**src/rtl/fetch_unit.sv**
```systemverilog
// fetch_unit: Y86 byte-serial fetch stage and predicted-PC register.
// Define FETCH_PREDICT_TAKEN_EN to predict conditional jumps taken.
module fetch_unit #(
  parameter logic [31:0] RESET_PC = 32'h0
) (
  input  logic        clk,
  input  logic        rst,
  input  logic        F_stall_i,
  input  logic [3:0]  M_icode_i,
  input  logic        M_Cnd_i,
  input  logic [31:0] M_valA_i,
  input  logic [3:0]  W_icode_i,
  input  logic [31:0] W_valM_i,
  output logic        imem_req_o,
  output logic [31:0] imem_addr_o,
  input  logic        imem_ack_i,
  input  logic [7:0]  imem_rdata_i,
  input  logic        imem_err_i,
  output logic [3:0]  f_icode_o,
  output logic [3:0]  f_ifun_o,
  output logic [3:0]  f_rA_o,
  output logic [3:0]  f_rB_o,
  output logic [3:0]  f_dstE_o,
  output logic [3:0]  f_dstM_o,
  output logic [31:0] f_valC_o,
  output logic [31:0] f_valP_o,
  output logic [2:0]  f_stat_o,
  output logic        f_valid_o,
  output logic        f_busy_o
);

`ifdef FETCH_PREDICT_TAKEN_EN
  localparam logic JXX_TAKEN = 1'b1;
`else
  localparam logic JXX_TAKEN = 1'b0;
`endif

  localparam logic [3:0] I_HALT   = 4'h0;
  localparam logic [3:0] I_NOP    = 4'h1;
  localparam logic [3:0] I_RRMOVL = 4'h2;
  localparam logic [3:0] I_IRMOVL = 4'h3;
  localparam logic [3:0] I_RMMOVL = 4'h4;
  localparam logic [3:0] I_MRMOVL = 4'h5;
  localparam logic [3:0] I_OPL    = 4'h6;
  localparam logic [3:0] I_JXX    = 4'h7;
  localparam logic [3:0] I_CALL   = 4'h8;
  localparam logic [3:0] I_RET    = 4'h9;
  localparam logic [3:0] I_PUSHL  = 4'hA;
  localparam logic [3:0] I_POPL   = 4'hB;

  localparam logic [3:0] RESP  = 4'h4;
  localparam logic [3:0] RNONE = 4'hF;

  localparam logic [2:0] ST_AOK = 3'd1;
  localparam logic [2:0] ST_HLT = 3'd2;
  localparam logic [2:0] ST_ADR = 3'd3;
  localparam logic [2:0] ST_INS = 3'd4;

  typedef enum logic [2:0] {
    S_OP,
    S_REG,
    S_CONST,
    S_OUT,
    S_HALT
  } state_t;

  typedef struct packed {
    logic [3:0]  icode;
    logic [3:0]  ifun;
    logic [3:0]  ra;
    logic [3:0]  rb;
    logic [3:0]  dste;
    logic [3:0]  dstm;
    logic [31:0] valc;
    logic [31:0] valp;
    logic [2:0]  stat;
    logic        valid;
  } fout_t;

  function automatic logic [2:0] ilen(input logic [3:0] ic);
    logic [2:0] n;
    case (ic)
      I_RRMOVL, I_OPL, I_PUSHL, I_POPL: n = 3'd2;
      I_JXX, I_CALL:                    n = 3'd5;
      I_IRMOVL, I_RMMOVL, I_MRMOVL:     n = 3'd6;
      default:                          n = 3'd1;
    endcase
    return n;
  endfunction

  function automatic logic has_reg(input logic [3:0] ic);
    return ic inside {I_RRMOVL, I_IRMOVL, I_RMMOVL, I_MRMOVL,
                      I_OPL, I_PUSHL, I_POPL};
  endfunction

  function automatic logic has_const(input logic [3:0] ic);
    return ic inside {I_IRMOVL, I_RMMOVL, I_MRMOVL, I_JXX, I_CALL};
  endfunction

  // Non-pipeline fields keep their last value across bubbles.
  function automatic fout_t bubble(input fout_t f);
    fout_t b;
    b       = f;
    b.icode = I_NOP;
    b.ifun  = 4'h0;
    b.dste  = RNONE;
    b.dstm  = RNONE;
    b.stat  = ST_AOK;
    b.valid = 1'b0;
    return b;
  endfunction

  state_t      state;
  state_t      nxt_asm;
  logic [31:0] pc;
  logic [1:0]  cnt;
  logic [3:0]  ic_q;
  logic [3:0]  fn_q;
  logic [3:0]  ra_q;
  logic [3:0]  rb_q;
  logic [31:0] valc_q;
  fout_t       fq;
  fout_t       fd;

  logic [3:0]  ic_n;
  logic [3:0]  fn_n;
  logic [3:0]  ra_n;
  logic [3:0]  rb_n;
  logic [31:0] valc_n;
  logic [2:0]  idx;
  logic        done;
  logic        mispredict;
  logic        redirect;
  logic [31:0] redirect_pc;
  logic [31:0] pred_pc;

  assign mispredict  = (M_icode_i == I_JXX) && (M_Cnd_i != JXX_TAKEN);
  assign redirect    = mispredict || (W_icode_i == I_RET);
  assign redirect_pc = mispredict ? M_valA_i : W_valM_i;

  assign pred_pc =
    (fq.icode == I_CALL || (JXX_TAKEN && fq.icode == I_JXX))
      ? fq.valc : fq.valp;

  assign imem_req_o  = state inside {S_OP, S_REG, S_CONST};
  assign imem_addr_o = pc + {29'd0, idx};

  always_comb begin
    idx = 3'd0;
    unique case (state)
      S_REG:   idx = 3'd1;
      S_CONST: idx = (has_reg(ic_q) ? 3'd2 : 3'd1) + {1'b0, cnt};
      default: idx = 3'd0;
    endcase
  end

  always_comb begin
    ic_n   = ic_q;
    fn_n   = fn_q;
    ra_n   = ra_q;
    rb_n   = rb_q;
    valc_n = valc_q;
    unique case (state)
      S_OP: begin
        ic_n   = imem_rdata_i[7:4];
        fn_n   = imem_rdata_i[3:0];
        ra_n   = RNONE;
        rb_n   = RNONE;
        valc_n = '0;
      end
      S_REG: begin
        ra_n = imem_rdata_i[7:4];
        rb_n = imem_rdata_i[3:0];
      end
      S_CONST: valc_n[{cnt, 3'b000} +: 8] = imem_rdata_i;
      default: ;
    endcase
  end

  always_comb begin
    done = 1'b0;
    unique case (state)
      S_OP:    done = (ic_n > I_POPL) || (ilen(ic_n) == 3'd1);
      S_REG:   done = !has_const(ic_q);
      S_CONST: done = (cnt == 2'd3);
      default: done = 1'b0;
    endcase
    nxt_asm = (state == S_OP && has_reg(ic_n)) ? S_REG : S_CONST;
  end

  // Completed-instruction image, latched on the final (or faulting) ack.
  always_comb begin
    fd.icode = imem_err_i ? I_NOP : ic_n;
    fd.ifun  = imem_err_i ? 4'h0 : fn_n;
    fd.ra    = ra_n;
    fd.rb    = rb_n;
    fd.valc  = valc_n;
    fd.valp  = pc + {29'd0, ilen(fd.icode)};
    fd.valid = 1'b1;
    if (imem_err_i)
      fd.stat = ST_ADR;
    else if (ic_n > I_POPL)
      fd.stat = ST_INS;
    else if (ic_n == I_HALT)
      fd.stat = ST_HLT;
    else
      fd.stat = ST_AOK;
    fd.dste = RNONE;
    unique case (1'b1)
      fd.icode inside {I_RRMOVL, I_IRMOVL, I_OPL}:
        fd.dste = fd.rb;
      fd.icode inside {I_PUSHL, I_POPL, I_CALL, I_RET}:
        fd.dste = RESP;
      default:
        fd.dste = RNONE;
    endcase
    fd.dstm = (fd.icode inside {I_MRMOVL, I_POPL}) ? fd.ra : RNONE;
  end

  always_ff @(posedge clk) begin
    if (rst) begin
      state    <= S_OP;
      pc       <= RESET_PC;
      cnt      <= 2'd0;
      ic_q     <= I_NOP;
      fn_q     <= 4'h0;
      ra_q     <= RNONE;
      rb_q     <= RNONE;
      valc_q   <= '0;
      fq.icode <= I_NOP;
      fq.ifun  <= 4'h0;
      fq.ra    <= RNONE;
      fq.rb    <= RNONE;
      fq.dste  <= RNONE;
      fq.dstm  <= RNONE;
      fq.valc  <= '0;
      fq.valp  <= '0;
      fq.stat  <= ST_AOK;
      fq.valid <= 1'b0;
      f_busy_o <= 1'b0;
    end else if (redirect) begin
      state    <= S_OP;
      pc       <= redirect_pc;
      cnt      <= 2'd0;
      fq       <= bubble(fq);
      f_busy_o <= 1'b1;
    end else begin
      unique case (state)
        S_OP, S_REG, S_CONST: begin
          f_busy_o <= 1'b1;
          if (imem_ack_i) begin
            ic_q   <= ic_n;
            fn_q   <= fn_n;
            ra_q   <= ra_n;
            rb_q   <= rb_n;
            valc_q <= valc_n;
            if (imem_err_i || done) begin
              state    <= S_OUT;
              fq       <= fd;
              f_busy_o <= 1'b0;
            end else if (state == S_CONST) begin
              cnt <= cnt + 2'd1;
            end else begin
              state <= nxt_asm;
              cnt   <= 2'd0;
            end
          end
        end
        S_OUT: begin
          if (!F_stall_i) begin
            fq <= bubble(fq);
            if (fq.stat != ST_AOK) begin
              state    <= S_HALT;
              f_busy_o <= 1'b0;
            end else begin
              state    <= S_OP;
              pc       <= pred_pc;
              f_busy_o <= 1'b1;
            end
          end
        end
        default: ;
      endcase
    end
  end

  assign f_icode_o = fq.icode;
  assign f_ifun_o  = fq.ifun;
  assign f_rA_o    = fq.ra;
  assign f_rB_o    = fq.rb;
  assign f_dstE_o  = fq.dste;
  assign f_dstM_o  = fq.dstm;
  assign f_valC_o  = fq.valc;
  assign f_valP_o  = fq.valp;
  assign f_stat_o  = fq.stat;
  assign f_valid_o = fq.valid;

endmodule

```
**config.mk**
```make
export PLATFORM = ihp-sg13g2
export DESIGN_NAME = fetch_unit
export DESIGN_NICKNAME = d
export VERILOG_FILES = /design/src/rtl/fetch_unit.sv
export SDC_FILE = /design/constraint.sdc
export NUM_CORES = 1
export LEC_CHECK = 0
export BUFFER_PORTS_ARGS = -buffer_cell sg13g2_buf_2
export CORE_MARGIN = 25
export CORE_UTILIZATION = 40
export CTS_CLUSTER_DIAMETER = 150
export DETAILED_ROUTE_END_ITERATION = 8
export SYNTH_ARGS = -nofsm -noshare
export SYNTH_HDL_FRONTEND = slang
export SYNTH_SLANG_ARGS = --single-unit
```
**constraint.sdc**
```tcl
create_clock -name clk -period 1.88 [get_ports clk]
set_clock_uncertainty 0.1 [all_clocks]
set_input_delay 0.188 -clock clk [delete_from_list [all_inputs] [get_ports clk]]
set_output_delay 0.188 -clock clk [all_outputs]
set_load 0.03 [all_outputs]
```
==> results of run 1 <==
-- area by class of cell --
type | instances | area (um2) | share of cell area, %
Clock buffer | 49 | 1504 | 5.681
Clock inverter | 14 | 76.20 | 0.2878
Timing Repair Buffer | 491 | 4590 | 17.34
Tie cell | 178 | 1292 | 4.879
Inverter | 30 | 166.9 | 0.6304
Sequential cell | 178 | 8731 | 32.97
Multi-Input combinational cell | 1100 | 10120 | 38.21
-- worst min-delay path by stage --
stage	start	end	slack (ns)	depth (start not counted)
final	M_valA_i[3]	pc[3]$_SDFFE_PP0P_	0.04	5
after global routing	W_valM_i[25]	pc[25]$_SDFFE_PP0P_	0.04	5
after CTS	M_valA_i[3]	pc[3]$_SDFFE_PP0P_	0.01	5
after detailed placement	f_ifun_o[3]$_SDFFE_PP0P_	f_ifun_o[3]$_SDFFE_PP0P_	0.19	2
after global placement	f_ifun_o[2]$_SDFFE_PP0P_	f_ifun_o[2]$_SDFFE_PP0P_	0.18	2
after floorplan	pc[9]$_SDFFE_PP0P_	pc[9]$_SDFFE_PP0P_	0.17	2
-- layer usage --
metal | up-vias | global-route usage, % | share of wire, %
Metal2 | 5442 | 23.44 | 51
Metal1 | 6044 | - | -
Metal5 | - | 0 | 0.0017
Metal3 | 330 | 15.66 | 45
Metal4 | 2 | 0.3767 | 4.1
-- cells in the mapped netlist --
cell type,instances
xor2_1,34
buf_2,24
or4_1,1
a22oi_1,34
nor2_1,156
a21oi_1,152
nand2b_1,15
mux2_1,12
and4_1,8
xnor2_1,14
buf_4,22
mux2_2,1
nor3_2,4
and3_2,2
o21ai_1,91
inv_1,30
buf_8,12
nor4_2,2
nor2_2,6
buf_1,90
nor3_1,46
nor4_1,3
and3_1,3
nand2_1,257
or2_1,5
and2_1,44
tiehi,1
a221oi_1,9
nand4_1,14
nand3b_1,12
nor2b_1,11
or3_1,2
dfrbpq_1,178
a21oi_2,1
a21o_1,5
nand3_1,156
-- power breakdown --
group | switching, W | internal (W)
sequential | 0.000122 | 0.00535
combinational | 0.000923 | 0.000581
clock | 0.00131 | 0.00255
-- flip-flops by register name, summed over array words and instances, names as in the netlist, 32 cells and up --
name      count
f_valC_o     32
f_valP_o     32
pc           32
valc_q       32
-- through the flow --
step	utilization [%]	hold WS (ns)	total power, W
CTS	52.44	0.01352	0.01081
finish	52.85	0.04427	0.01083
global placement	48.33	0.1829	0.006937
detailed placement	48.33	0.1908	0.006956
global route	52.85	0.03768	0.01118
floorplan	-	0.1732	0.006372
-- worst min-delay path: stages --
cell and delay [ns]:
buf_2 0.06, nand2_1 0.03, nand3_1 0.09, nand3_1 0.06, a21oi_1 0.05
-- cells by family (layout without fill, tap and decap cells) --
group,after synthesis,after routing,share of synthesized area [%]
buffers and inverters,178,584,8.053
XOR/XNOR,48,48,3.428
AO/OA/AOI/OAI,292,292,13.69
AND/OR/NAND/NOR,747,747,30.71
other,1,178,0.03571
multiplexers,13,13,1.170
flip-flops,178,178,42.91
-- timing repair --
item | CTS | global route
hold buffers | 1 | 0
endpoints found under the hold margin | 1 | 0
endpoints found under the setup margin | 33 | 68
setup buffers | 29 | 16
pin swaps | 19 | 11
resized for setup | 48 | 13
==> reports/results.ini, run 1 <==
[worst_setup_path]
end_kind = primary output
cp_max_fo = 4
crit_family = simple AND/OR/NAND/NOR gates
path_depth = 9
reg2reg_to = f_valP_o[29]$_SDFFE_PP0P_
arrival_ns = 1.94
critical_path_required_ns = 1.59
path_cells = nand4_1, buf_1, nor4_2, and3_2, and2_1, nand4_1, a21oi_2, xnor2_1, buf_2
crit_start = pc[10]$_SDFFE_PP0P_
crit_slowest_cell = nand4_1
ff2ff_path_depth = 11
max_stage_delay_ns = 0.22
crit_top_cell = nand4_1
crit_type = flop to primary output
crit_end = imem_addr_o[29]
reg2reg_slack_ns = -0.02
crit_path_start_kind = flop
worstReg2RegStart = state[2]$_SDFFE_PP0P_
critPathBufInv = 2

[sta]
fmax_ghz = 0.4495
hold_viol = 0
slew_headroom_pct = 83.07
tightest_slew_ns = 0.4245
tns_ns = -7.914
rsz0062_at_grt = true
fin_crit_ns = 2.225
min_period_over_period_pct = 118.3
final_max_slew_viol_count = 0
layout_setup_ws_ns = -0.3449
setup_violations = 33
drv_fanout = 1

[floorplanning]
die-area_um2 = 75850
core_area_um2 = 50100
initial_utilization_pct = 40.57
row_count = 59
die_y_um = 275.4
nWellTaps = 0
ios = 212
fp.dieW_um = 275.4

[cells_and_area]
nNetsFinal = 2114
layout_common_cells = nand2_1 (256), buf_2 (239), buf_1 (209)
final_area_um2 = 26480
area_growth_pct = 30.28
num_antenna_cells = 0
layout_commonest_cell = nand2_1
layout.cells.non_filler = 2040
drive_above_1_share_pct = 18.87
num-fill-cells = 2989

[power]
p_per_area_nw_per_um2 = 409.2
leakage_nw = 1607
vdd_drop_max_mv = 11.91

[drt]
wl_metal4_mm = 2.372
vias = 11820
drc_errors = 0
wl_mm = 57.49
wire_per_inst_um = 28.18
metal2_length_mm = 29.39
wl_metal3_mm = 25.73
drtPass1Iterations = 4
drt_iter0_markers = 657
vias_per_cell = 5.793
antenna_left = 0

[placement]
placement.cell_area_um2 = 24210
dp_cells = 1932
gp_routability_congestion = 0.5847
io_buffers = 211
place_ws_ns = -0.1575
hpwlAfterDp_mm = 46.74

[clock_tree]
clockRootBuffer = buf_8
htree_levels = 5
clk_pin_slew_ns = 0.03
clock_sinks = 178
numCtsBuffers = 49
cts_tree = built
clockBufferDepth = 3
clk_latency_ns = 0.37

[run_status]
status = finished, violations left
violations = fanout limit, setup timing

[grt]
grt.total_usage_pct = 9.669
grt_max_degree = 17
grt_pass1_wl_mm = 84.61
grt_pass1_vias = 11680
antenna_found_initial = 0
grt.overflow.total = 0

[yosys]
mappedNetlistArea_um2 = 20320
syn_inst = 1457
ys_types = 36
synth_top_area_share_pct = 42.91
ys_seq_area_share_pct = 42.91
yosys_warnings = 1
synth_top_cell_by_area = dfrbpq_1
yosys-top-cells-area = dfrbpq_1 (43%), nand2_1 (9.2%), nand3_1 (7.0%)
synth_seq_cells = 178
synth_area_per_cell_um2 = 13.95

[run]
max_cap_violations = 0

[min_path]
min_path_type = primary input to flop

Note: power is estimated with default switching activity, not from simulation.
==> run 2, diff against run 1 <==
--- a/config.mk
+++ b/config.mk
@@ -13,3 +13,4 @@
 export SYNTH_ARGS = -nofsm -noshare
 export SYNTH_HDL_FRONTEND = slang
 export SYNTH_SLANG_ARGS = --single-unit
+export TNS_END_PERCENT = 50
==> run 2 against run 1 <==
Compared with the run above: the run still ends with fanout limit, setup timing unresolved; clock power is essentially flat; power about the same; wire length about the same; register-to-register slack about the same; sequential power about the same; clock-buffer cell count unchanged; first-iteration DRC count grew 1.8%; critical path depth grew 2; critical endpoint is now imem_addr_o[28].
==> reports/results.ini, run 2 (synthesis results as in run 1) <==
[drt]
drtPass1Iterations = 4  ; unchanged
antenna_left = 0  ; unchanged
drc_errors = 0  ; unchanged
vias = 11790  ; -0.28%
wire_per_inst_um = 28.27  ; +0.31%
wl_mm = 57.53  ; about the same
drt_iter0_markers = 669  ; +1.8%
vias_per_cell = 5.791  ; about the same

[worst_setup_path]
critPathBufInv = 4  ; +2
crit_path_start_kind = flop
crit_slowest_cell = dfrbpq_2
cp_max_fo = 7  ; +3
crit_type = flop to primary output
arrival_ns = 1.89  ; -0.05 ns
path_cells = nor2b_1, a221oi_1, buf_2, nand2b_2, nor2_2, a221oi_1, buf_4, buf_8, a21oi_2, xor2_1, buf_2
crit_family = buffers and inverters
critical_path_required_ns = 1.59  ; about the same
end_kind = primary output
max_stage_delay_ns = 0.22  ; about the same

[clock_tree]
htree_levels = 5  ; unchanged
numCtsBuffers = 49  ; unchanged
clockBufferDepth = 3  ; unchanged
clockRootBuffer = buf_8
clk_pin_slew_ns = 0.03  ; about the same
cts_tree = built
clk_latency_ns = 0.38  ; about the same
clock_sinks = 178  ; unchanged

[sta]
setup_violations = 32  ; -3.0%
hold_viol = 0  ; unchanged
tns_ns = -7.932  ; -0.01783 ns
fmax_ghz = 0.4598  ; +2.3%
rsz0062_at_grt = true
tightest_slew_ns = 0.4234  ; -0.001122 ns
slew_headroom_pct = 83.11  ; about the same
layout_setup_ws_ns = -0.2950  ; +0.04983 ns
fin_crit_ns = 2.175  ; -0.04983 ns
min_period_over_period_pct = 115.7  ; -2.7 points
drv_fanout = 1  ; unchanged
final_max_slew_viol_count = 0  ; unchanged

[power]
switching_share_pct = 21.73  ; about the same
p_per_area_nw_per_um2 = 409.5  ; about the same
vdd_drop_max_mv = 41.77  ; +250%
leakage_nw = 1610  ; +0.17%
seq_power_share_pct = 50.6  ; about the same
clkPwrFrac_pct = 35.6  ; about the same
comb_power_share_pct = 13.8  ; about the same
p_switching_w = 0.002352  ; about the same
p_int_w = 0.008472  ; about the same

[cells_and_area]
area_growth_pct = 30.09
layout_commonest_cell = nand2_1
final_area_um2 = 26440  ; -0.15%
drive_above_1_share_pct = 19.07  ; +0.19 points
nNetsFinal = 2109  ; -0.24%
layout_common_cells = nand2_1 (256), buf_2 (241), buf_1 (203)
num_antenna_cells = 0  ; unchanged

[grt]
grt_max_degree = 17  ; unchanged
grt_pass1_vias = 11690  ; +0.043%
grt.overflow.total = 0  ; unchanged
antenna_found_initial = 0  ; unchanged
grt.total_usage_pct = 9.672  ; about the same
grt_pass1_wl_mm = 84.62  ; about the same
grt_use_metal4_pct = 0.3767  ; unchanged
grtUsagemetal2_pct = 23.45  ; about the same
gr-usage-metal3_pct = 15.67  ; about the same
top_usage_layer = Metal2

[floorplanning]
fp.dieW_um = 275.4  ; unchanged
core_area_um2 = 50100  ; unchanged
die_y_um = 275.4  ; unchanged
initial_utilization_pct = 40.57  ; unchanged
ios = 212  ; unchanged
nWellTaps = 0  ; unchanged
die-area_um2 = 75850  ; unchanged
row_count = 59  ; unchanged

[run_status]
violations = fanout limit, setup timing
status = finished, violations left

[placement]
hpwlAfterDp_mm = 46.74  ; unchanged
gp_routability_congestion = 0.5847  ; unchanged
placement.cell_area_um2 = 24210  ; unchanged
io_buffers = 211  ; unchanged

[min_path]
min_path_type = primary input to flop

[run]
max_cap_violations = 0  ; unchanged

[run 2: stage by stage]
| stage | power (W) | setup slack, ns | std cells | hold slack (ns) | util, % |
|---|---|---|---|---|---|
| 3_3_place_gp | 0.006937 | -0.1396 | 1932 | 0.1829 | 48.33 |
| 6_report | 0.01083 | -0.2950 | 2035 | 0.04651 | 52.77 |
| 4_1_cts | 0.01081 | -0.2657 | 2024 | 0.01352 | 52.41 |
| 2_1_floorplan | 0.006372 | 0.1420 | 1634 | 0.1732 | - |
| 3_5_place_dp | 0.006956 | -0.1575 | 1932 | 0.1908 | 48.33 |
| 5_1_grt | 0.01117 | -0.4500 | 2035 | 0.03440 | 52.77 |
[run 2: metal layers]
layer,vias up,routed length (um)
Metal1,6032,-
Metal2,5409,29350
Metal3,338,25700
Metal4,6,2464
Metal5,-,9
[run 2: cell type report]
| class | instances | area (um2) |
|---|---|---|
| clock buffer | 49 | 1504 |
| clock inverter | 14 | 76.20 |
| fill | 2984 | 23660 |
| inverter | 30 | 166.9 |
| multi-input combinational | 1100 | 10120 |
| sequential | 178 | 8733 |
| tie | 178 | 1292 |
| timing repair buffer | 486 | 4541 |
[run 2: repair_timing]
item | CTS | global route
endpoints found under the setup margin | 33 | 68
hold buffers | 1 | 0
hold endpoints to repair | 1 | 0
setup buffers | 28 | 12
pin swaps | 14 | 16
gates resized for setup | 46 | 19
[run 2: power groups by stage]
stage	clock network (W)	registers, W	logic (W)
6_report	0.00386	0.00547	0.00149
5_1_grt	0.00405	0.00549	0.00163
4_1_cts	0.00387	0.00547	0.00147
3_5_place_dp	0	0.00552	0.00144
3_3_place_gp	0	0.00551	0.00143
2_1_floorplan	0	0.00559	0.000785
[run 2: final timing paths]
check                      startpoint                   endpoint  slack [ns]  cells past startpoint
max reg2reg      ic_q[2]$_SDFFE_PP0P_  f_valP_o[18]$_SDFFE_PP0P_       -0.02                     12
max              ic_q[2]$_SDFFE_PP0P_            imem_addr_o[28]       -0.30                     11
min reg2reg  f_ifun_o[3]$_SDFFE_PP0P_   f_ifun_o[3]$_SDFFE_PP0P_        0.20                      2
min                       M_valA_i[9]         pc[9]$_SDFFE_PP0P_        0.05                      5
[run 2: tightest hold or removal path, delay by kind of cell]
family | cells | cell delay (ns)
buffers and inverters | 1 | 0.06
AOI/OAI and AO/OA | 1 | 0.05
and+or+nand+nor | 3 | 0.18
==> run 3, diff against run 2 <==
--- a/config.mk
+++ b/config.mk
@@ -10,6 +10,7 @@
 export CORE_UTILIZATION = 40
 export CTS_CLUSTER_DIAMETER = 150
 export DETAILED_ROUTE_END_ITERATION = 8
+export HOLD_SLACK_MARGIN = 0.1
 export SYNTH_ARGS = -nofsm -noshare
 export SYNTH_HDL_FRONTEND = slang
 export SYNTH_SLANG_ARGS = --single-unit
==> run 3 against run 2 <==
Compared with the run above: the flow still finishes with violations (fanout limit, setup timing); clock-buffer cell count unchanged; final cell count increased by 2.6%; die area unchanged; combinational power increased by 5%; core utilization increased by 1.8 points; worst hold slack improved by 0.065 ns; sequential cell count unchanged; sequential power about the same; critical path depth increased by 3; critical path type unchanged.
==> reports/results.ini, run 3 (synthesis results as in run 1) <==
[placement]
dp_cells = 1932  ; unchanged
placement.cell_area_um2 = 24210  ; unchanged
place_ws_ns = -0.1575  ; unchanged
io_buffers = 211  ; unchanged
gp_routability_congestion = 0.5847  ; unchanged
hpwlAfterDp_mm = 46.74  ; unchanged

[grt]
grt.overflow.total = 0  ; unchanged
grt_pass1_vias = 11920  ; +2.0%
grt.total_usage_pct = 9.837  ; +0.16 points
antenna_found_initial = 0  ; unchanged
grt_max_degree = 17  ; unchanged
grt_pass1_wl_mm = 86.13  ; +1.8%

[cells_and_area]
layout_commonest_cell = nand2_1
num_antenna_cells = 0  ; unchanged
nNetsFinal = 2162  ; +2.5%
final_area_um2 = 27320  ; +3.3%
area_growth_pct = 34.43
drive_above_1_share_pct = 18.73  ; -0.34 points
layout.cells.non_filler = 2088  ; +2.6%
layout_common_cells = nand2_1 (256), buf_2 (241), buf_1 (201)

[floorplanning]
die_y_um = 275.4  ; unchanged
nWellTaps = 0  ; unchanged
initial_utilization_pct = 40.57  ; unchanged
row_count = 59  ; unchanged
ios = 212  ; unchanged
core_area_um2 = 50100  ; unchanged
fp.dieW_um = 275.4  ; unchanged
die-area_um2 = 75850  ; unchanged

[worst_setup_path]
end_kind = primary output
crit_path_start_kind = flop
crit_type = flop to primary output
critical_path_required_ns = 1.59  ; about the same
reg2reg_slack_ns = -0.03  ; about the same
arrival_ns = 1.89  ; about the same
cp_max_fo = 3  ; -4

[sta]
hold_viol = 0  ; unchanged
drv_fanout = 1  ; unchanged
rsz0062_at_grt = true
tightest_slew_ns = 0.4316  ; +0.008168 ns
final_max_slew_viol_count = 0  ; unchanged
min_period_over_period_pct = 116.0  ; +0.28 points
layout_setup_ws_ns = -0.3003  ; -0.005235 ns
fmax_ghz = 0.4587  ; -0.24%
fin_crit_ns = 2.180  ; +0.005235 ns
slew_headroom_pct = 82.79  ; -0.33 points
setup_violations = 33  ; +3.1%

[clock_tree]
clk_pin_slew_ns = 0.03  ; about the same
clockBufferDepth = 3  ; unchanged
numCtsBuffers = 49  ; unchanged
clk_latency_ns = 0.38  ; about the same
clockRootBuffer = buf_8
clock_sinks = 178  ; unchanged
htree_levels = 5  ; unchanged
cts_tree = built

[power]
vdd_drop_max_mv = 41.75  ; about the same
leakage_nw = 1576  ; -2.1%
p_per_area_nw_per_um2 = 398.6  ; -2.7%

[drt]
vias_per_cell = 5.815  ; +0.41%
drtPass1Iterations = 4  ; unchanged
wl_mm = 58.58  ; +1.8%
vias = 12140  ; +3.0%
wire_per_inst_um = 28.06  ; -0.75%
drc_errors = 0  ; unchanged
drt_iter0_markers = 698  ; +4.3%
antenna_left = 0  ; unchanged

[run_status]
violations = fanout limit, setup timing
status = finished, violations left

[min_path]
min_path_type = primary input to flop

[run]
max_cap_violations = 0  ; unchanged

-- run 3: worst max-delay path, stage by stage, from the launching register on --
cell	delay, ns
dfrbpq_2	0.20
nand4_1	0.20
buf_1	0.11
buf_1	0.06
buf_1	0.07
buf_1	0.07
buf_1	0.06
buf_1	0.07
buf_1	0.07
buf_1	0.07
buf_1	0.07
or2_1	0.14
a21oi_2	0.07
xor2_1	0.12
buf_2	0.14
-- run 3: cell type report --
cell class / instances / area (um2)
Inverter: 30 / 166.9
Tie cell: 178 / 1292
Fill cell: 2912 / 22780
Timing Repair Buffer: 539 / 5421
Multi-Input combinational cell: 1100 / 10130
Clock buffer: 49 / 1504
Sequential cell: 178 / 8733
Clock inverter: 14 / 76.20
-- run 3: per-layer routing --
metal / share of wire, % / wire (um) / global-route usage [%]
Metal2: 51 / 30150 / 24.08
Metal3: 44 / 25930 / 15.75
Metal4: 4.2 / 2483 / 0.3880
Metal5: 0.038 / 22 / 0
-- run 3: report_power, final --
part	internal (W)	total (W)	switching [W]
clock	0.00255	0.00386	0.00131
combinational	0.000628	0.00156	0.000932
sequential	0.00535	0.00547	0.000122
-- run 3: metrics by stage --
step	setup TNS (ns)	util (%)	hold WS [ns]	power, W
floorplan	0	-	0.1732	0.006372
global placement	-4.748	48.33	0.1829	0.006937
detailed placement	-5.026	48.33	0.1908	0.006956
CTS	-6.980	54.14	0.1006	0.01087
global route	-14.59	54.53	0.1110	0.01123
finish	-8.047	54.53	0.1119	0.01089
-- run 3: worst paths after layout --
check	startpoint	end	depth (start not counted)
worst min-delay path	M_valA_i[19]	pc[19]$_SDFFE_PP0P_	5
worst max register to register	state[2]$_SDFFE_PP0P_	f_valP_o[29]$_SDFFE_PP0P_	10
worst min register to register	f_ifun_o[3]$_SDFFE_PP0P_	f_ifun_o[3]$_SDFFE_PP0P_	2
worst max-delay path	pc[10]$_SDFFE_PP0P_	imem_addr_o[14]	14
-- run 3: repair_timing --
item | in CTS | in global routing
hold endpoints to repair | 56 | 0
hold buffers | 54 | 0
setup buffers | 28 | 12
gates resized for setup | 46 | 24
pin swaps | 14 | 17
endpoints found under the setup margin | 33 | 71
